Note: the PDK is modified. The flow below ran on ASAP7 with modified .lib files, in which the cells' delays, pin capacitances and power were randomly rescaled. The results are therefore not those of the original ASAP7. The other PDK files (.lef, .gds, wire RC) are unchanged.

===== src/rtl/sd_frame_seq.sv =====
// SD command sequencer: one card init, then BLK_PER_FRAME read/stream block pairs per image, then hold.
// Define SD_SEQ_AUTO_ADVANCE_EN for the slideshow dwell timer that advances images on its own.
module sd_frame_seq #(
  parameter int unsigned BLK_PER_FRAME = 300,
  parameter int unsigned IMG_COUNT     = 16,
  parameter int unsigned ACK_TIMEOUT   = 4
`ifdef SD_SEQ_AUTO_ADVANCE_EN
  ,
  parameter logic [31:0] DWELL_CYCLES  = 32'd50_000_000
`endif
) (
  input  logic       clk,
  input  logic       rst_n,
  input  logic       start,
  input  logic       next_img,
  output logic       init,
  output logic       read_cmd,
  output logic       stream_512B,
  output logic       end_of_frame,
  output logic [3:0] img_id,
  output logic       if_begin,
  input  logic       if_busy,
  output logic       frame_done,
  output logic       loading,
  output logic       seq_err
);
  localparam int unsigned BLK_W = (BLK_PER_FRAME > 1) ? $clog2(BLK_PER_FRAME) : 1;
  localparam int unsigned CNT_W = $clog2(ACK_TIMEOUT + 1);
  localparam logic [BLK_W-1:0] BLK_LAST = BLK_W'(BLK_PER_FRAME - 1);
  localparam logic [3:0]       IMG_LAST = 4'(IMG_COUNT - 1);

  typedef enum logic [2:0] {S_IDLE, S_SETUP, S_GO, S_ACK, S_DONE, S_HOLD} state_t;
  typedef enum logic [1:0] {OP_INIT, OP_RD, OP_ST} op_t;

  state_t           state_q, state_d;
  op_t              op_q, op_d;
  logic [BLK_W-1:0] blk_q, blk_d;
  logic [CNT_W-1:0] cnt_q, cnt_d;
  logic [3:0]       img_q, img_d;
  logic             pend_q, pend_d;
  logic             frame_done_q, frame_done_d;
  logic             loading_q, loading_d;
  logic             seq_err_q, seq_err_d;
  logic             init_q, read_cmd_q, stream_q, eof_q, if_begin_q;
  logic             in_op_d;
  logic             advance;

`ifdef SD_SEQ_AUTO_ADVANCE_EN
  logic [31:0] dwell_q, dwell_d;

  // Zero outside HOLD, so the first HOLD cycle always sees a cleared counter.
  always_comb dwell_d = (state_q == S_HOLD) ? dwell_q + 32'd1 : 32'd0;
  assign advance = pend_q || (dwell_q == DWELL_CYCLES - 32'd1);

  always_ff @(posedge clk or negedge rst_n) begin
    if (!rst_n) dwell_q <= 32'd0;
    else        dwell_q <= dwell_d;
  end
`else
  assign advance = pend_q;
`endif

  always_comb begin
    state_d      = state_q;
    op_d         = op_q;
    blk_d        = blk_q;
    cnt_d        = cnt_q;
    img_d        = img_q;
    pend_d       = pend_q | next_img;
    frame_done_d = 1'b0;
    loading_d    = loading_q;
    seq_err_d    = seq_err_q;
    case (state_q)
      S_IDLE: if (start) begin
        seq_err_d = 1'b0;
        blk_d     = '0;
        op_d      = OP_INIT;
        cnt_d     = '0;
        loading_d = 1'b1;
        state_d   = S_SETUP;
      end
      S_SETUP: if (cnt_q == CNT_W'(1)) begin
        cnt_d   = '0;
        state_d = S_GO;
      end else begin
        cnt_d = cnt_q + 1'b1;
      end
      // cnt enters ACK at 1 so it equals the number of cycles elapsed since GO.
      S_GO: begin
        cnt_d   = CNT_W'(1);
        state_d = S_ACK;
      end
      S_ACK: if (if_busy) begin
        state_d = S_DONE;
      end else if (cnt_q == CNT_W'(ACK_TIMEOUT)) begin
        seq_err_d = 1'b1;
        loading_d = 1'b0;
        state_d   = S_IDLE;
      end else begin
        cnt_d = cnt_q + 1'b1;
      end
      S_DONE: if (!if_busy) begin
        cnt_d   = '0;
        state_d = S_SETUP;
        case (op_q)
          OP_INIT: op_d = OP_RD;
          OP_RD:   op_d = OP_ST;
          default: if (blk_q == BLK_LAST) begin
            blk_d        = '0;
            frame_done_d = 1'b1;
            loading_d    = 1'b0;
            state_d      = S_HOLD;
          end else begin
            blk_d = blk_q + 1'b1;
            op_d  = OP_RD;
          end
        endcase
      end
      S_HOLD: if (advance) begin
        pend_d    = next_img;
        img_d     = (img_q == IMG_LAST) ? 4'd0 : img_q + 4'd1;
        op_d      = OP_RD;
        cnt_d     = '0;
        loading_d = 1'b1;
        state_d   = S_SETUP;
      end
      default: state_d = S_IDLE;
    endcase
    in_op_d = (state_d == S_SETUP) || (state_d == S_GO) ||
              (state_d == S_ACK)   || (state_d == S_DONE);
  end

  // Op outputs are registered copies of the next state, so they line up with state_q.
  always_ff @(posedge clk or negedge rst_n) begin
    if (!rst_n) begin
      state_q      <= S_IDLE;
      op_q         <= OP_INIT;
      blk_q        <= '0;
      cnt_q        <= '0;
      img_q        <= 4'd0;
      pend_q       <= 1'b0;
      frame_done_q <= 1'b0;
      loading_q    <= 1'b0;
      seq_err_q    <= 1'b0;
      init_q       <= 1'b0;
      read_cmd_q   <= 1'b0;
      stream_q     <= 1'b0;
      eof_q        <= 1'b0;
      if_begin_q   <= 1'b0;
    end else begin
      state_q      <= state_d;
      op_q         <= op_d;
      blk_q        <= blk_d;
      cnt_q        <= cnt_d;
      img_q        <= img_d;
      pend_q       <= pend_d;
      frame_done_q <= frame_done_d;
      loading_q    <= loading_d;
      seq_err_q    <= seq_err_d;
      init_q       <= in_op_d && (op_d == OP_INIT);
      read_cmd_q   <= in_op_d && (op_d == OP_RD);
      stream_q     <= in_op_d && (op_d == OP_ST);
      eof_q        <= in_op_d && (op_d == OP_ST) && (blk_d == BLK_LAST);
      if_begin_q   <= (state_d == S_GO);
    end
  end

  assign init         = init_q;
  assign read_cmd     = read_cmd_q;
  assign stream_512B  = stream_q;
  assign end_of_frame = eof_q;
  assign img_id       = img_q;
  assign if_begin     = if_begin_q;
  assign frame_done   = frame_done_q;
  assign loading      = loading_q;
  assign seq_err      = seq_err_q;
endmodule


===== config.mk =====
export PLATFORM = asap7
export DESIGN_NAME = sd_frame_seq
export DESIGN_NICKNAME = d
export VERILOG_FILES = /design/src/rtl/sd_frame_seq.sv
export SDC_FILE = /design/constraint.sdc
export NUM_CORES = 1
export LEC_CHECK = 0
export ABC_AREA = 1
export CORE_MARGIN = 2
export CORE_UTILIZATION = 40
export CORNER = TC
export DETAILED_ROUTE_END_ITERATION = 8
export DONT_BUFFER_PORTS = 1
export GPL_ROUTABILITY_DRIVEN = 0
export PLACE_DENSITY = 0.61
export SLEW_MARGIN = 40
export SYNTH_ARGS = -nofsm -noshare
export SYNTH_HDL_FRONTEND = slang
export SYNTH_SLANG_ARGS = --single-unit
export TC_NLDM_LIB_FILES = /design/modified/asap7sc7p5t_AO_RVT_TT_nldm_211120.lib /design/modified/asap7sc7p5t_INVBUF_RVT_TT_nldm_220122.lib /design/modified/asap7sc7p5t_OA_RVT_TT_nldm_211120.lib /design/modified/asap7sc7p5t_SIMPLE_RVT_TT_nldm_211120.lib /design/modified/asap7sc7p5t_SEQ_RVT_TT_nldm_220123.lib
export TNS_END_PERCENT = 5

===== constraint.sdc =====
# times in ps, capacitances in fF
create_clock -name clk -period 354 [get_ports clk]
set_input_delay 70.8 -clock clk [delete_from_list [all_inputs] [get_ports clk]]
set_output_delay 70.8 -clock clk [all_outputs]
set_load 5 [all_outputs]

===== asap7_excerpts/config.mk =====
# Excerpt of asap7/config.mk
# A value set with ?= is a default, which the design's own settings replace.
export DONT_USE_CELLS          = *x1p*_ASAP7* *xp*_ASAP7*
export DONT_USE_CELLS          += SDF* ICG*
export IO_PLACER_H             ?= M4
export IO_PLACER_V             ?= M5
export PLACE_DENSITY ?= 0.60
export MIN_ROUTING_LAYER       ?= M2
export MIN_CLK_ROUTING_LAYER   ?= M4
export MAX_ROUTING_LAYER       ?= M7

===== asap7_excerpts/tech.lef =====
# Excerpt of asap7/lef/asap7_tech_1x_201209.lef
LAYER M1
  TYPE ROUTING ;
  DIRECTION VERTICAL ;
  PITCH 0.036 ;
  WIDTH 0.018 ;
END M1
LAYER M2
  TYPE ROUTING ;
  DIRECTION HORIZONTAL ;
  WIDTH 0.018 ;
  PITCH 0.045 0.036 ;
END M2
LAYER M3
  TYPE ROUTING ;
  DIRECTION VERTICAL ;
  PITCH 0.036 ;
  WIDTH 0.018 ;
END M3
LAYER M4
  TYPE ROUTING ;
  DIRECTION HORIZONTAL ;
  PITCH 0.048 ;
  WIDTH 0.024 ;
END M4
LAYER M5
  TYPE ROUTING ;
  DIRECTION VERTICAL ;
  PITCH 0.048 ;
  WIDTH 0.024 ;
END M5
LAYER M6
  TYPE ROUTING ;
  DIRECTION HORIZONTAL ;
  PITCH 0.064 ;
  WIDTH 0.032 ;
END M6
LAYER M7
  TYPE ROUTING ;
  DIRECTION VERTICAL ;
  PITCH 0.064 ;
  WIDTH 0.032 ;
  TYPE ROUTING ;
  DIRECTION VERTICAL ;
END M7
# Excerpt of asap7/lef/asap7sc7p5t_28_R_1x_220121a.lef
SITE asap7sc7p5t
  CLASS CORE ;
  SIZE 0.054 BY 0.270 ;
END asap7sc7p5t

===== asap7_excerpts/setRC.tcl =====
# Excerpt of asap7/setRC.tcl
# kohm/um and fF/um, for estimates until the routed wires are extracted.
set_layer_rc -layer M2 -resistance 4.62311E-02 -capacitance 1.84542E-01
set_layer_rc -layer M3 -resistance 3.63251E-02 -capacitance 1.53955E-01
set_layer_rc -layer M4 -resistance 2.03083E-02 -capacitance 1.89434E-01
set_layer_rc -layer M5 -resistance 1.93005E-02 -capacitance 1.71593E-01
set_layer_rc -layer M6 -resistance 1.18619E-02 -capacitance 1.76146E-01
set_layer_rc -layer M7 -resistance 1.25311E-02 -capacitance 1.47030E-01
set_wire_rc -signal -resistance 3.23151E-02 -capacitance 1.73323E-01
set_wire_rc -clock -resistance 5.13971E-02 -capacitance 1.44549E-01

===== asap7_excerpts/modified/cells.lib =====
/* Modified .lib (not the original ASAP7 values) */
/* Excerpt of the modified library that the flow read. It holds, for a selection of cell families,
   the type with the most instances after synthesis. It also covers part of the worst setup path
   after synthesis. Some of that path's arcs have their delay table, with only the index points near
   the path's slews and loads. Of an arc's conditions, only those that set its delay on the path are
   kept. The other tables are samples, cut to their first index points. All files have the units and
   conditions of the first. Other cells, attributes and tables are omitted. */
/* /design/modified/asap7sc7p5t_AO_RVT_TT_nldm_211120.lib (modified) */
library (asap7sc7p5t_AO_RVT_TT_nldm_211120) {
  delay_model : table_lookup;
  capacitive_load_unit (1,ff);
  leakage_power_unit : "1pW";
  time_unit : "1ps";
  voltage_unit : "1V";
  input_threshold_pct_fall : 50;
  input_threshold_pct_rise : 50;
  nom_voltage : 0.7;
  output_threshold_pct_fall : 50;
  output_threshold_pct_rise : 50;
  slew_lower_threshold_pct_fall : 10;
  slew_lower_threshold_pct_rise : 10;
  slew_upper_threshold_pct_fall : 90;
  slew_upper_threshold_pct_rise : 90;
  lu_table_template (delay_template_7x7_x1) {
    variable_1 : input_net_transition;
    variable_2 : total_output_net_capacitance;
  }
  cell (AO21x1_ASAP7_75t_R) {
    area : 0.08748;
    pin (Y) {
      direction : output;
      function : "(A1 * A2) + (B)";
      timing () {
        related_pin : "A1";
        timing_sense : positive_unate;
        timing_type : combinational;
        cell_fall (delay_template_7x7_x1) {
          index_1 ("10, 20");
          index_2 ("0.72, 1.44, 2.88");
          values ( \
            "26.4606, 30.2628, 36.8487", \
            "30.5341, 34.3215, 40.9114" \
          );
        }
      }
    }
    pin (A1) {
      direction : input;
      capacitance : 0.467061;
    }
    pin (A2) {
      direction : input;
      capacitance : 0.478817;
    }
    pin (B) {
      direction : input;
      capacitance : 0.479419;
    }
  }
  cell (AOI21x1_ASAP7_75t_R) {
    area : 0.11664;
    leakage_power () {
      value : 130.768;
    }
    pin (Y) {
      direction : output;
      function : "(!A1 * !B) + (!A2 * !B)";
    }
    pin (A1) {
      direction : input;
      capacitance : 0.934517;
    }
    pin (A2) {
      direction : input;
      capacitance : 0.809163;
    }
    pin (B) {
      direction : input;
      capacitance : 0.952871;
    }
  }
}
/* /design/modified/asap7sc7p5t_INVBUF_RVT_TT_nldm_220122.lib (modified) */
library (asap7sc7p5t_INVBUF_RVT_TT_nldm_211120) {
  lu_table_template (delay_template_7x7_x1) {
    variable_1 : input_net_transition;
    variable_2 : total_output_net_capacitance;
  }
  cell (BUFx2_ASAP7_75t_R) {
    area : 0.0729;
    leakage_power () {
      value : 169.168;
    }
    pin (Y) {
      direction : output;
      function : "A";
    }
    pin (A) {
      direction : input;
      capacitance : 0.528936;
    }
  }
  cell (BUFx4f_ASAP7_75t_R) {
    area : 0.11664;
    pin (Y) {
      direction : output;
      function : "A";
      timing () {
        related_pin : "A";
        timing_sense : positive_unate;
        timing_type : combinational;
        cell_rise (delay_template_7x7_x1) {
          index_1 ("5, 10");
          index_2 ("5.76, 11.52");
          values ( \
            "29.5801, 38.6425", \
            "32.2, 41.2731" \
          );
        }
      }
    }
    pin (A) {
      direction : input;
      capacitance : 0.994148;
    }
  }
  cell (INVx1_ASAP7_75t_R) {
    area : 0.04374;
    leakage_power () {
      value : 67.5296;
    }
    pin (Y) {
      direction : output;
      function : "!A";
      timing () {
        related_pin : "A";
        timing_sense : negative_unate;
        timing_type : combinational;
        cell_rise (delay_template_7x7_x1) {
          index_1 ("5, 10, 20");
          index_2 ("0.72, 1.44, 2.88");
          values ( \
            "11.0514, 15.746, 24.9208", \
            "13.919, 18.5854, 27.7006", \
            "18.5491, 24.4298, 33.8634" \
          );
        }
      }
    }
    pin (A) {
      direction : input;
      capacitance : 0.545537;
    }
  }
}
/* /design/modified/asap7sc7p5t_OA_RVT_TT_nldm_211120.lib (modified) */
library (asap7sc7p5t_OA_RVT_TT_nldm_211120) {
  lu_table_template (delay_template_7x7_x1) {
    variable_1 : input_net_transition;
    variable_2 : total_output_net_capacitance;
  }
  cell (OAI21x1_ASAP7_75t_R) {
    area : 0.11664;
    leakage_power () {
      value : 161.098;
    }
    pin (Y) {
      direction : output;
      function : "(!A1 * !A2) + (!B)";
      timing () {
        related_pin : "A1";
        timing_sense : negative_unate;
        timing_type : combinational;
        cell_rise (delay_template_7x7_x1) {
          index_1 ("5, 10, 20");
          index_2 ("0.72, 1.44");
          values ( \
            "14.2576, 18.1903", \
            "16.3511, 20.3233", \
            "20.6934, 24.8717" \
          );
        }
      }
    }
    pin (A1) {
      direction : input;
      capacitance : 1.20139;
    }
    pin (A2) {
      direction : input;
      capacitance : 1.0287;
    }
    pin (B) {
      direction : input;
      capacitance : 1.35075;
    }
  }
}
/* /design/modified/asap7sc7p5t_SIMPLE_RVT_TT_nldm_211120.lib (modified) */
library (asap7sc7p5t_SIMPLE_RVT_TT_nldm_211120) {
  lu_table_template (delay_template_7x7_x1) {
    variable_1 : input_net_transition;
    variable_2 : total_output_net_capacitance;
  }
  power_lut_template (power_template_7x7_x1) {
    variable_1 : input_transition_time;
    variable_2 : total_output_net_capacitance;
  }
  cell (AND2x2_ASAP7_75t_R) {
    area : 0.08748;
    leakage_power () {
      value : 94.3652;
    }
    pin (Y) {
      direction : output;
      function : "(A * B)";
      timing () {
        related_pin : "A";
        timing_sense : positive_unate;
        timing_type : combinational;
        cell_rise (delay_template_7x7_x1) {
          index_1 ("5, 10, 20");
          index_2 ("1.44, 2.88, 5.76");
          values ( \
            "22.7611, 26.9582, 34.2503", \
            "24.1799, 28.3643, 35.6845", \
            "26.8839, 31.0612, 38.3627" \
          );
        }
      }
    }
    pin (A) {
      direction : input;
      capacitance : 0.536492;
    }
    pin (B) {
      direction : input;
      capacitance : 0.584217;
    }
  }
  cell (NAND2x1_ASAP7_75t_R) {
    area : 0.08748;
    leakage_power () {
      value : 89.4108;
    }
    pin (Y) {
      direction : output;
      function : "(!A) + (!B)";
      timing () {
        related_pin : "B";
        timing_sense : negative_unate;
        timing_type : combinational;
        cell_rise (delay_template_7x7_x1) {
          index_1 ("10, 20, 40");
          index_2 ("2.88, 5.76");
          values ( \
            "19.4231, 31.204", \
            "23.1045, 34.8334", \
            "30.4839, 42.6525" \
          );
        }
      }
      internal_power () {
        related_pin : "B";
        rise_power (power_template_7x7_x1) {
          index_1 ("5, 10");
          index_2 ("0.72, 1.44");
          values ( \
            "0.275331, 0.286283", \
            "0.264499, 0.27308" \
          );
        }
      }
    }
    pin (A) {
      direction : input;
      capacitance : 1.25753;
    }
    pin (B) {
      direction : input;
      capacitance : 1.25772;
    }
  }
  cell (NOR2x1_ASAP7_75t_R) {
    area : 0.08748;
    leakage_power () {
      value : 61.5471;
    }
    pin (Y) {
      direction : output;
      function : "(!A * !B)";
      internal_power () {
        related_pin : "B";
        rise_power (power_template_7x7_x1) {
          index_1 ("5, 10");
          index_2 ("0.72, 1.44, 2.88");
          values ( \
            "0.230362, 0.234877, 0.238121", \
            "0.223058, 0.230005, 0.231932" \
          );
        }
      }
    }
    pin (A) {
      direction : input;
      capacitance : 1.02139;
    }
    pin (B) {
      direction : input;
      capacitance : 1.03752;
    }
  }
  cell (NOR2x2_ASAP7_75t_R) {
    area : 0.1458;
    pin (Y) {
      direction : output;
      function : "(!A * !B)";
      timing () {
        related_pin : "A";
        timing_sense : negative_unate;
        timing_type : combinational;
        cell_fall (delay_template_7x7_x1) {
          index_1 ("20, 40");
          index_2 ("2.88, 5.76");
          values ( \
            "16.9188, 21.9034", \
            "22.5676, 28.8336" \
          );
        }
      }
    }
    pin (A) {
      direction : input;
      capacitance : 1.96941;
    }
    pin (B) {
      direction : input;
      capacitance : 2.09185;
    }
  }
  cell (NOR3x1_ASAP7_75t_R) {
    area : 0.16038;
    pin (Y) {
      direction : output;
      function : "(!A * !B * !C)";
      timing () {
        related_pin : "A";
        timing_sense : negative_unate;
        timing_type : combinational;
        cell_fall (delay_template_7x7_x1) {
          index_1 ("20, 40, 80");
          index_2 ("0.72, 1.44, 2.88, 5.76");
          values ( \
            "13.4636, 16.5977, 21.7374, 31.4963", \
            "17.5299, 21.6739, 28.3381, 38.6887", \
            "23.2601, 28.8293, 37.7259, 51.6026" \
          );
        }
      }
    }
    pin (A) {
      direction : input;
      capacitance : 1.34216;
    }
    pin (B) {
      direction : input;
      capacitance : 1.30377;
    }
    pin (C) {
      direction : input;
      capacitance : 1.2599;
    }
  }
  cell (OR2x2_ASAP7_75t_R) {
    area : 0.08748;
    leakage_power () {
      value : 186.231;
    }
    pin (Y) {
      direction : output;
      function : "(A) + (B)";
      timing () {
        related_pin : "A";
        timing_sense : positive_unate;
        timing_type : combinational;
        cell_rise (delay_template_7x7_x1) {
          index_1 ("5, 10");
          index_2 ("1.44, 2.88, 5.76");
          values ( \
            "32.8946, 38.8927, 49.6225", \
            "36.0311, 42.0575, 52.7923" \
          );
        }
      }
    }
    pin (A) {
      direction : input;
      capacitance : 0.542187;
    }
    pin (B) {
      direction : input;
      capacitance : 0.557217;
    }
  }
  cell (TIEHIx1_ASAP7_75t_R) {
    area : 0.04374;
    leakage_power () {
      value : 0.955748;
    }
    pin (H) {
      direction : output;
      function : "1";
    }
  }
  cell (XOR2x2_ASAP7_75t_R) {
    area : 0.16038;
    leakage_power () {
      value : 272.796;
    }
    pin (Y) {
      direction : output;
      function : "(A * !B) + (!A * B)";
      timing () {
        related_pin : "A";
        timing_sense : positive_unate;
        timing_type : combinational;
        when : "!B";
        cell_fall (delay_template_7x7_x1) {
          index_1 ("20, 40, 80");
          index_2 ("1.44, 2.88");
          values ( \
            "37.5307, 41.9382", \
            "45.4928, 49.9029", \
            "57.6897, 62.3138" \
          );
        }
      }
    }
    pin (A) {
      direction : input;
      capacitance : 0.837962;
    }
    pin (B) {
      direction : input;
      capacitance : 0.884548;
    }
  }
}
/* /design/modified/asap7sc7p5t_SEQ_RVT_TT_nldm_220123.lib (modified) */
library (asap7sc7p5t_SEQ_RVT_TT_nldm_220123) {
  lu_table_template (delay_template_7x7) {
    variable_1 : input_net_transition;
    variable_2 : total_output_net_capacitance;
  }
  power_lut_template (passive_power_template_7x1) {
    variable_1 : input_transition_time;
  }
  cell (DFFASRHQNx1_ASAP7_75t_R) {
    area : 0.37908;
    leakage_power () {
      value : 360.694;
    }
    pin (QN) {
      direction : output;
      function : "IQN";
      timing () {
        related_pin : "CLK";
        timing_sense : non_unate;
        timing_type : rising_edge;
        cell_rise (delay_template_7x7) {
          index_1 ("5, 10, 20");
          index_2 ("0.72, 1.44, 2.88");
          values ( \
            "50.7731, 55.9079, 64.3516", \
            "52.4806, 57.6136, 66.0631", \
            "55.8024, 60.9526, 69.393" \
          );
        }
      }
    }
    pin (CLK) {
      direction : input;
      capacitance : 0.601769;
      internal_power () {
        when : "(!D * !RESETN * !SETN * !QN)";
        rise_power (passive_power_template_7x1) {
          index_1 ("5, 10, 20");
          values ( \
            "0.232302, 0.229774, 0.225528" \
          );
        }
      }
    }
    pin (D) {
      direction : input;
      capacitance : 0.730183;
    }
    pin (RESETN) {
      direction : input;
      capacitance : 0.961727;
    }
    pin (SETN) {
      direction : input;
      capacitance : 1.40329;
    }
    ff (IQN,IQNN) {
      clear : "!SETN";
      clocked_on : "CLK";
      next_state : "!D";
      preset : "!RESETN";
    }
  }
}

(results with the modified .lib)
### Cells and area after synthesis, for the excerpt's cell types

Instances and area
* INVx1: number 37, area of all instances 1.618 um2
* DFFASRHQNx1: number 30, area of all instances 11.372 um2
* NAND2x1: number 29, area of all instances 2.537 um2
* NOR2x1: number 27, area of all instances 2.362 um2
* AND2x2: number 15, area of all instances 1.312 um2
* AOI21x1: number 13, area of all instances 1.516 um2
* AO21x1: number 13, area of all instances 1.137 um2
* XOR2x2: number 9, area of all instances 1.443 um2
* NOR3x1: number 8, area of all instances 1.283 um2
* BUFx2: number 5, area of all instances 0.364 um2
* NOR2x2: number 4, area of all instances 0.583 um2
* OAI21x1: number 3, area of all instances 0.350 um2
* OR2x2: number 2, area of all instances 0.175 um2
* BUFx4f: number 1, area of all instances 0.117 um2
* TIEHIx1: number 1, area of all instances 0.044 um2
* types not in the excerpt (15): number 31, area of all instances 3.762 um2
* all cells: number 228, area of all instances 29.976 um2

### Cell delays on the worst setup path before layout

No wires, ideal clock.

* path kind: input-to-reg
* input arrival: 70.8 ps

Arcs
* BUFx4f: pins A -> Y, transitions rise -> rise, input slew 0.0 ps, load 6.90 fF, cell delay 28.7 ps
* NOR2x2: pins A -> Y, transitions rise -> fall, input slew 28.7 ps, load 4.16 fF, cell delay 21.8 ps
* NAND2x1: pins B -> Y, transitions fall -> rise, input slew 25.9 ps, load 3.95 fF, cell delay 29.7 ps
* NOR3x1: pins A -> Y, transitions rise -> fall, input slew 45.6 ps, load 2.32 fF, cell delay 26.9 ps
* XOR2x2: pins A -> Y, transitions fall -> fall, input slew 33.2 ps, load 0.46 fF, cell delay 39.8 ps
* AO21x1: pins A1 -> Y, transitions fall -> fall, input slew 10.9 ps, load 0.53 fF, cell delay 25.8 ps
* BUFx2: pins A -> Y, transitions fall -> fall, input slew 11.8 ps, load 2.07 fF, cell delay 33.2 ps
* NOR3x1: pins A -> Y, transitions fall -> rise, input slew 17.6 ps, load 2.44 fF, cell delay 20.4 ps
* NAND2x2: pins A -> Y, transitions rise -> fall, input slew 30.7 ps, load 2.08 fF, cell delay 13.4 ps
* NOR2x2: pins B -> Y, transitions fall -> rise, input slew 14.0 ps, load 0.73 fF, cell delay 9.6 ps

* arrival time: 320.2 ps
* required time: 334.8 ps
* path slack: 14.6 ps

(results with the modified .lib)
==> impl_metrics.tcl <==
set metrics [dict create \
    synth_top_area_share 0.379 \
    cap_violations 0 \
    cts_tree "done" \
    vias_per_cell 5.50 \
    crit_path_end_kind "flip-flop" \
    synth_cell_types 30 \
    power_density_nw_per_um2 13600 \
    setup_viol 0 \
    regToRegStartpoint "state_q[1]" \
    report.final.slew_viol_count 0 \
    io_buffers 0 \
    rsz0062_at_grt "yes" \
    max_stage_delay_ps 93 \
    core_sq_um 71.9 \
    hpwlAfterDp_um 391 \
    area_growth_pct 17.5 \
    arrival_ps 429 \
    finClkSkew_ps 8.19 \
    fin_crit_sh 0.983 \
    yosys.area.top_type "DFFASRHQNx1" \
    root_buffer "BUFx2" \
    cpMostUsedCell "NOR2x2" \
    yosysSeqAreaShare 0.379 \
    drc_errors 0 \
    numCtsBuffers 5 \
    final_antenna_net_count 0 \
    worstHoldStart "next_img" \
    crit_required_ps 435 \
    whs_ps 8.25 \
    drive_above_1_share 0.265 \
    fp.dieW_um 12.7 \
    clk-insertion-delay-late_ps 85 \
    start_util 0.417 \
    cts_sinks 30 \
    drt_iter0_markers 37 \
    antennaDiodeCount 0 \
    die_area_sq_um 160 \
    power.total_uw 479 \
    yosys_warnings 1 \
    clk_path_buf_depth 2 \
    rows 31 \
    final-hold-violation-count 0 \
    detail_route.wl_per_cell_um 1.45 \
    final_common_cell "INVx1" \
    fin_setup_tns_ps 0 \
    worst_slew_pin_slew_ps 164 \
    wl_um 489 \
    crit_chain "INVx3, BUFx6f, NOR3x2, NAND2x1, NAND3x1, NOR3x1, XOR2x2, NOR2x2, NAND2x2, NOR2x2" \
    final_core_util 0.490 \
    grt_pass1_vias 1768 \
    critical-path-slowest-cell "DFFASRHQNx1" \
    leakage_uw 0.0277 \
    slew_headroom 0.487 \
    path_class "flip-flop to flip-flop" \
    clkTransAtPathRegs_ps 57 \
    worst_setup_path_start_kind "flip-flop" \
    syn-instance-count 228 \
    grt_pass1_wl_um 812 \
    drt-pass1-iter-count 2 \
    critPathMaxFanout 4 \
    min-delay-path-class "input port to flip-flop" \
    clock.fmax_mhz 2870 \
    synth.avg_cell_area_sq_um 0.131 \
    status "finished, final reports clean" \
    vias 1854 \
    ys_seq_elements 30 \
    startpoint "state_q[1]" \
    final_cell_mix "36 x INVx1, 30 x DFFASRHQNx1, 30 x TIEHIx1" \
    min_period_ps 348 \
    grt_max_degree 31 \
    ir_drop_mv 3.78 \
    grt_use_total 0.0384 \
    die_h_um 12.7 \
    synth_area_sq_um 30.0 \
    synth_area_leaders "DFFASRHQNx1 38%, NAND2x1 8.5%, NOR2x1 7.9%" \
    nets 279 \
    grt_overflow_total 0 \
    htree_levels 2 \
    ios 17 \
]
## critical path, delay by kind of cell, from the launching register on
kind	cells	cell delay [ps]
xor+xnor	1	53
buf+inv	2	66
flops	1	93
simple gates	7	131
## flip-flops by register name, indices dropped and copies added, names as in the netlist, 2 cells and up
signal	count
cnt_q	3
blk_q	9
state_q	3
img_id	4
op_q	2
## stage by stage
| stage | instances | setup WS (ps) | instance area (sq um) |
|---|---|---|---|
| 6_report | 337 | 5.84 | 35.2 |
| 5_1_grt | 337 | -7.35 | 35.2 |
| 4_1_cts | 331 | 0.158 | 34.3 |
| 3_5_place_dp | 318 | 0.991 | 33.0 |
| 3_3_place_gp | 318 | 5.48 | 33.0 |
| 2_1_floorplan | 257 | 14.6 | 31.2 |
## cell usage after synthesis, drive strengths merged
library cell and n:
AOI21 13, AND2 15, XOR2 9, AOI22 1, NAND3 4, AND3 6, AND4 2, AOI211 2
NOR3 8, AO31 1, NAND2 31, TIEHI 1, NOR2 31, OA21 3, INV 42, OA211 1
DFFASRHQN 30, BUF 10, AO21 13, OAI21 3, OR2 2
## kinds of logic after synthesis
family,Yosys count,share of synthesized area
compound gates,37,0.139
flops,30,0.379
other cells,1,0.00146
xor+xnor,9,0.0482
buf+inv,52,0.102
simple gates,99,0.331
## power by group
part           switching [uW]  internal (uW)  total (uW)
registers                21.3           96.6         118
clock network            43.7           41.6        85.3
logic                     148            127         275
## cell type report
type,instances,area [sq um]
fill,384,36.7
multi-input combinational,145,15.8
sequential,30,11.4
inverter,42,2.06
timing repair buffer,20,1.94
tap,62,1.81
tie,30,1.31
clock buffer,6,0.802
clock inverter,2,0.146
## final timing paths
check	slack (ps)	cells past startpoint	to
worst max-delay path	6	10	end_of_frame
worst min-delay path	8	2	advance
worst max register to register	6	10	end_of_frame
worst min register to register	79	2	loading
max in group asynchronous	301	1	blk_q[4]
min in group asynchronous	15	1	loading
## layer usage
| metal | up-vias | routed length, um | global-route usage |
|---|---|---|---|
| M5 | 0 | 8 | 0.00950 |
| M4 | 16 | 34 | 0.0149 |
| M6 | 0 | 0 | 0 |
| M2 | 1014 | 196 | 0.0820 |
| M3 | 70 | 249 | 0.0795 |
| M1 | 754 | - | - |
| M7 | - | 0 | 0 |
## what timing repair did
| item | in CTS | in global routing |
|---|---|---|
| setup buffers | 1 | 6 |
| hold endpoints to repair | 33 | 0 |
| hold buffers | 4 | 0 |
| endpoints found under the setup margin | 6 | 6 |
| resized for setup | 0 | 3 |
| pin swaps | 1 | 4 |
(Power assumes the default switching activity.)
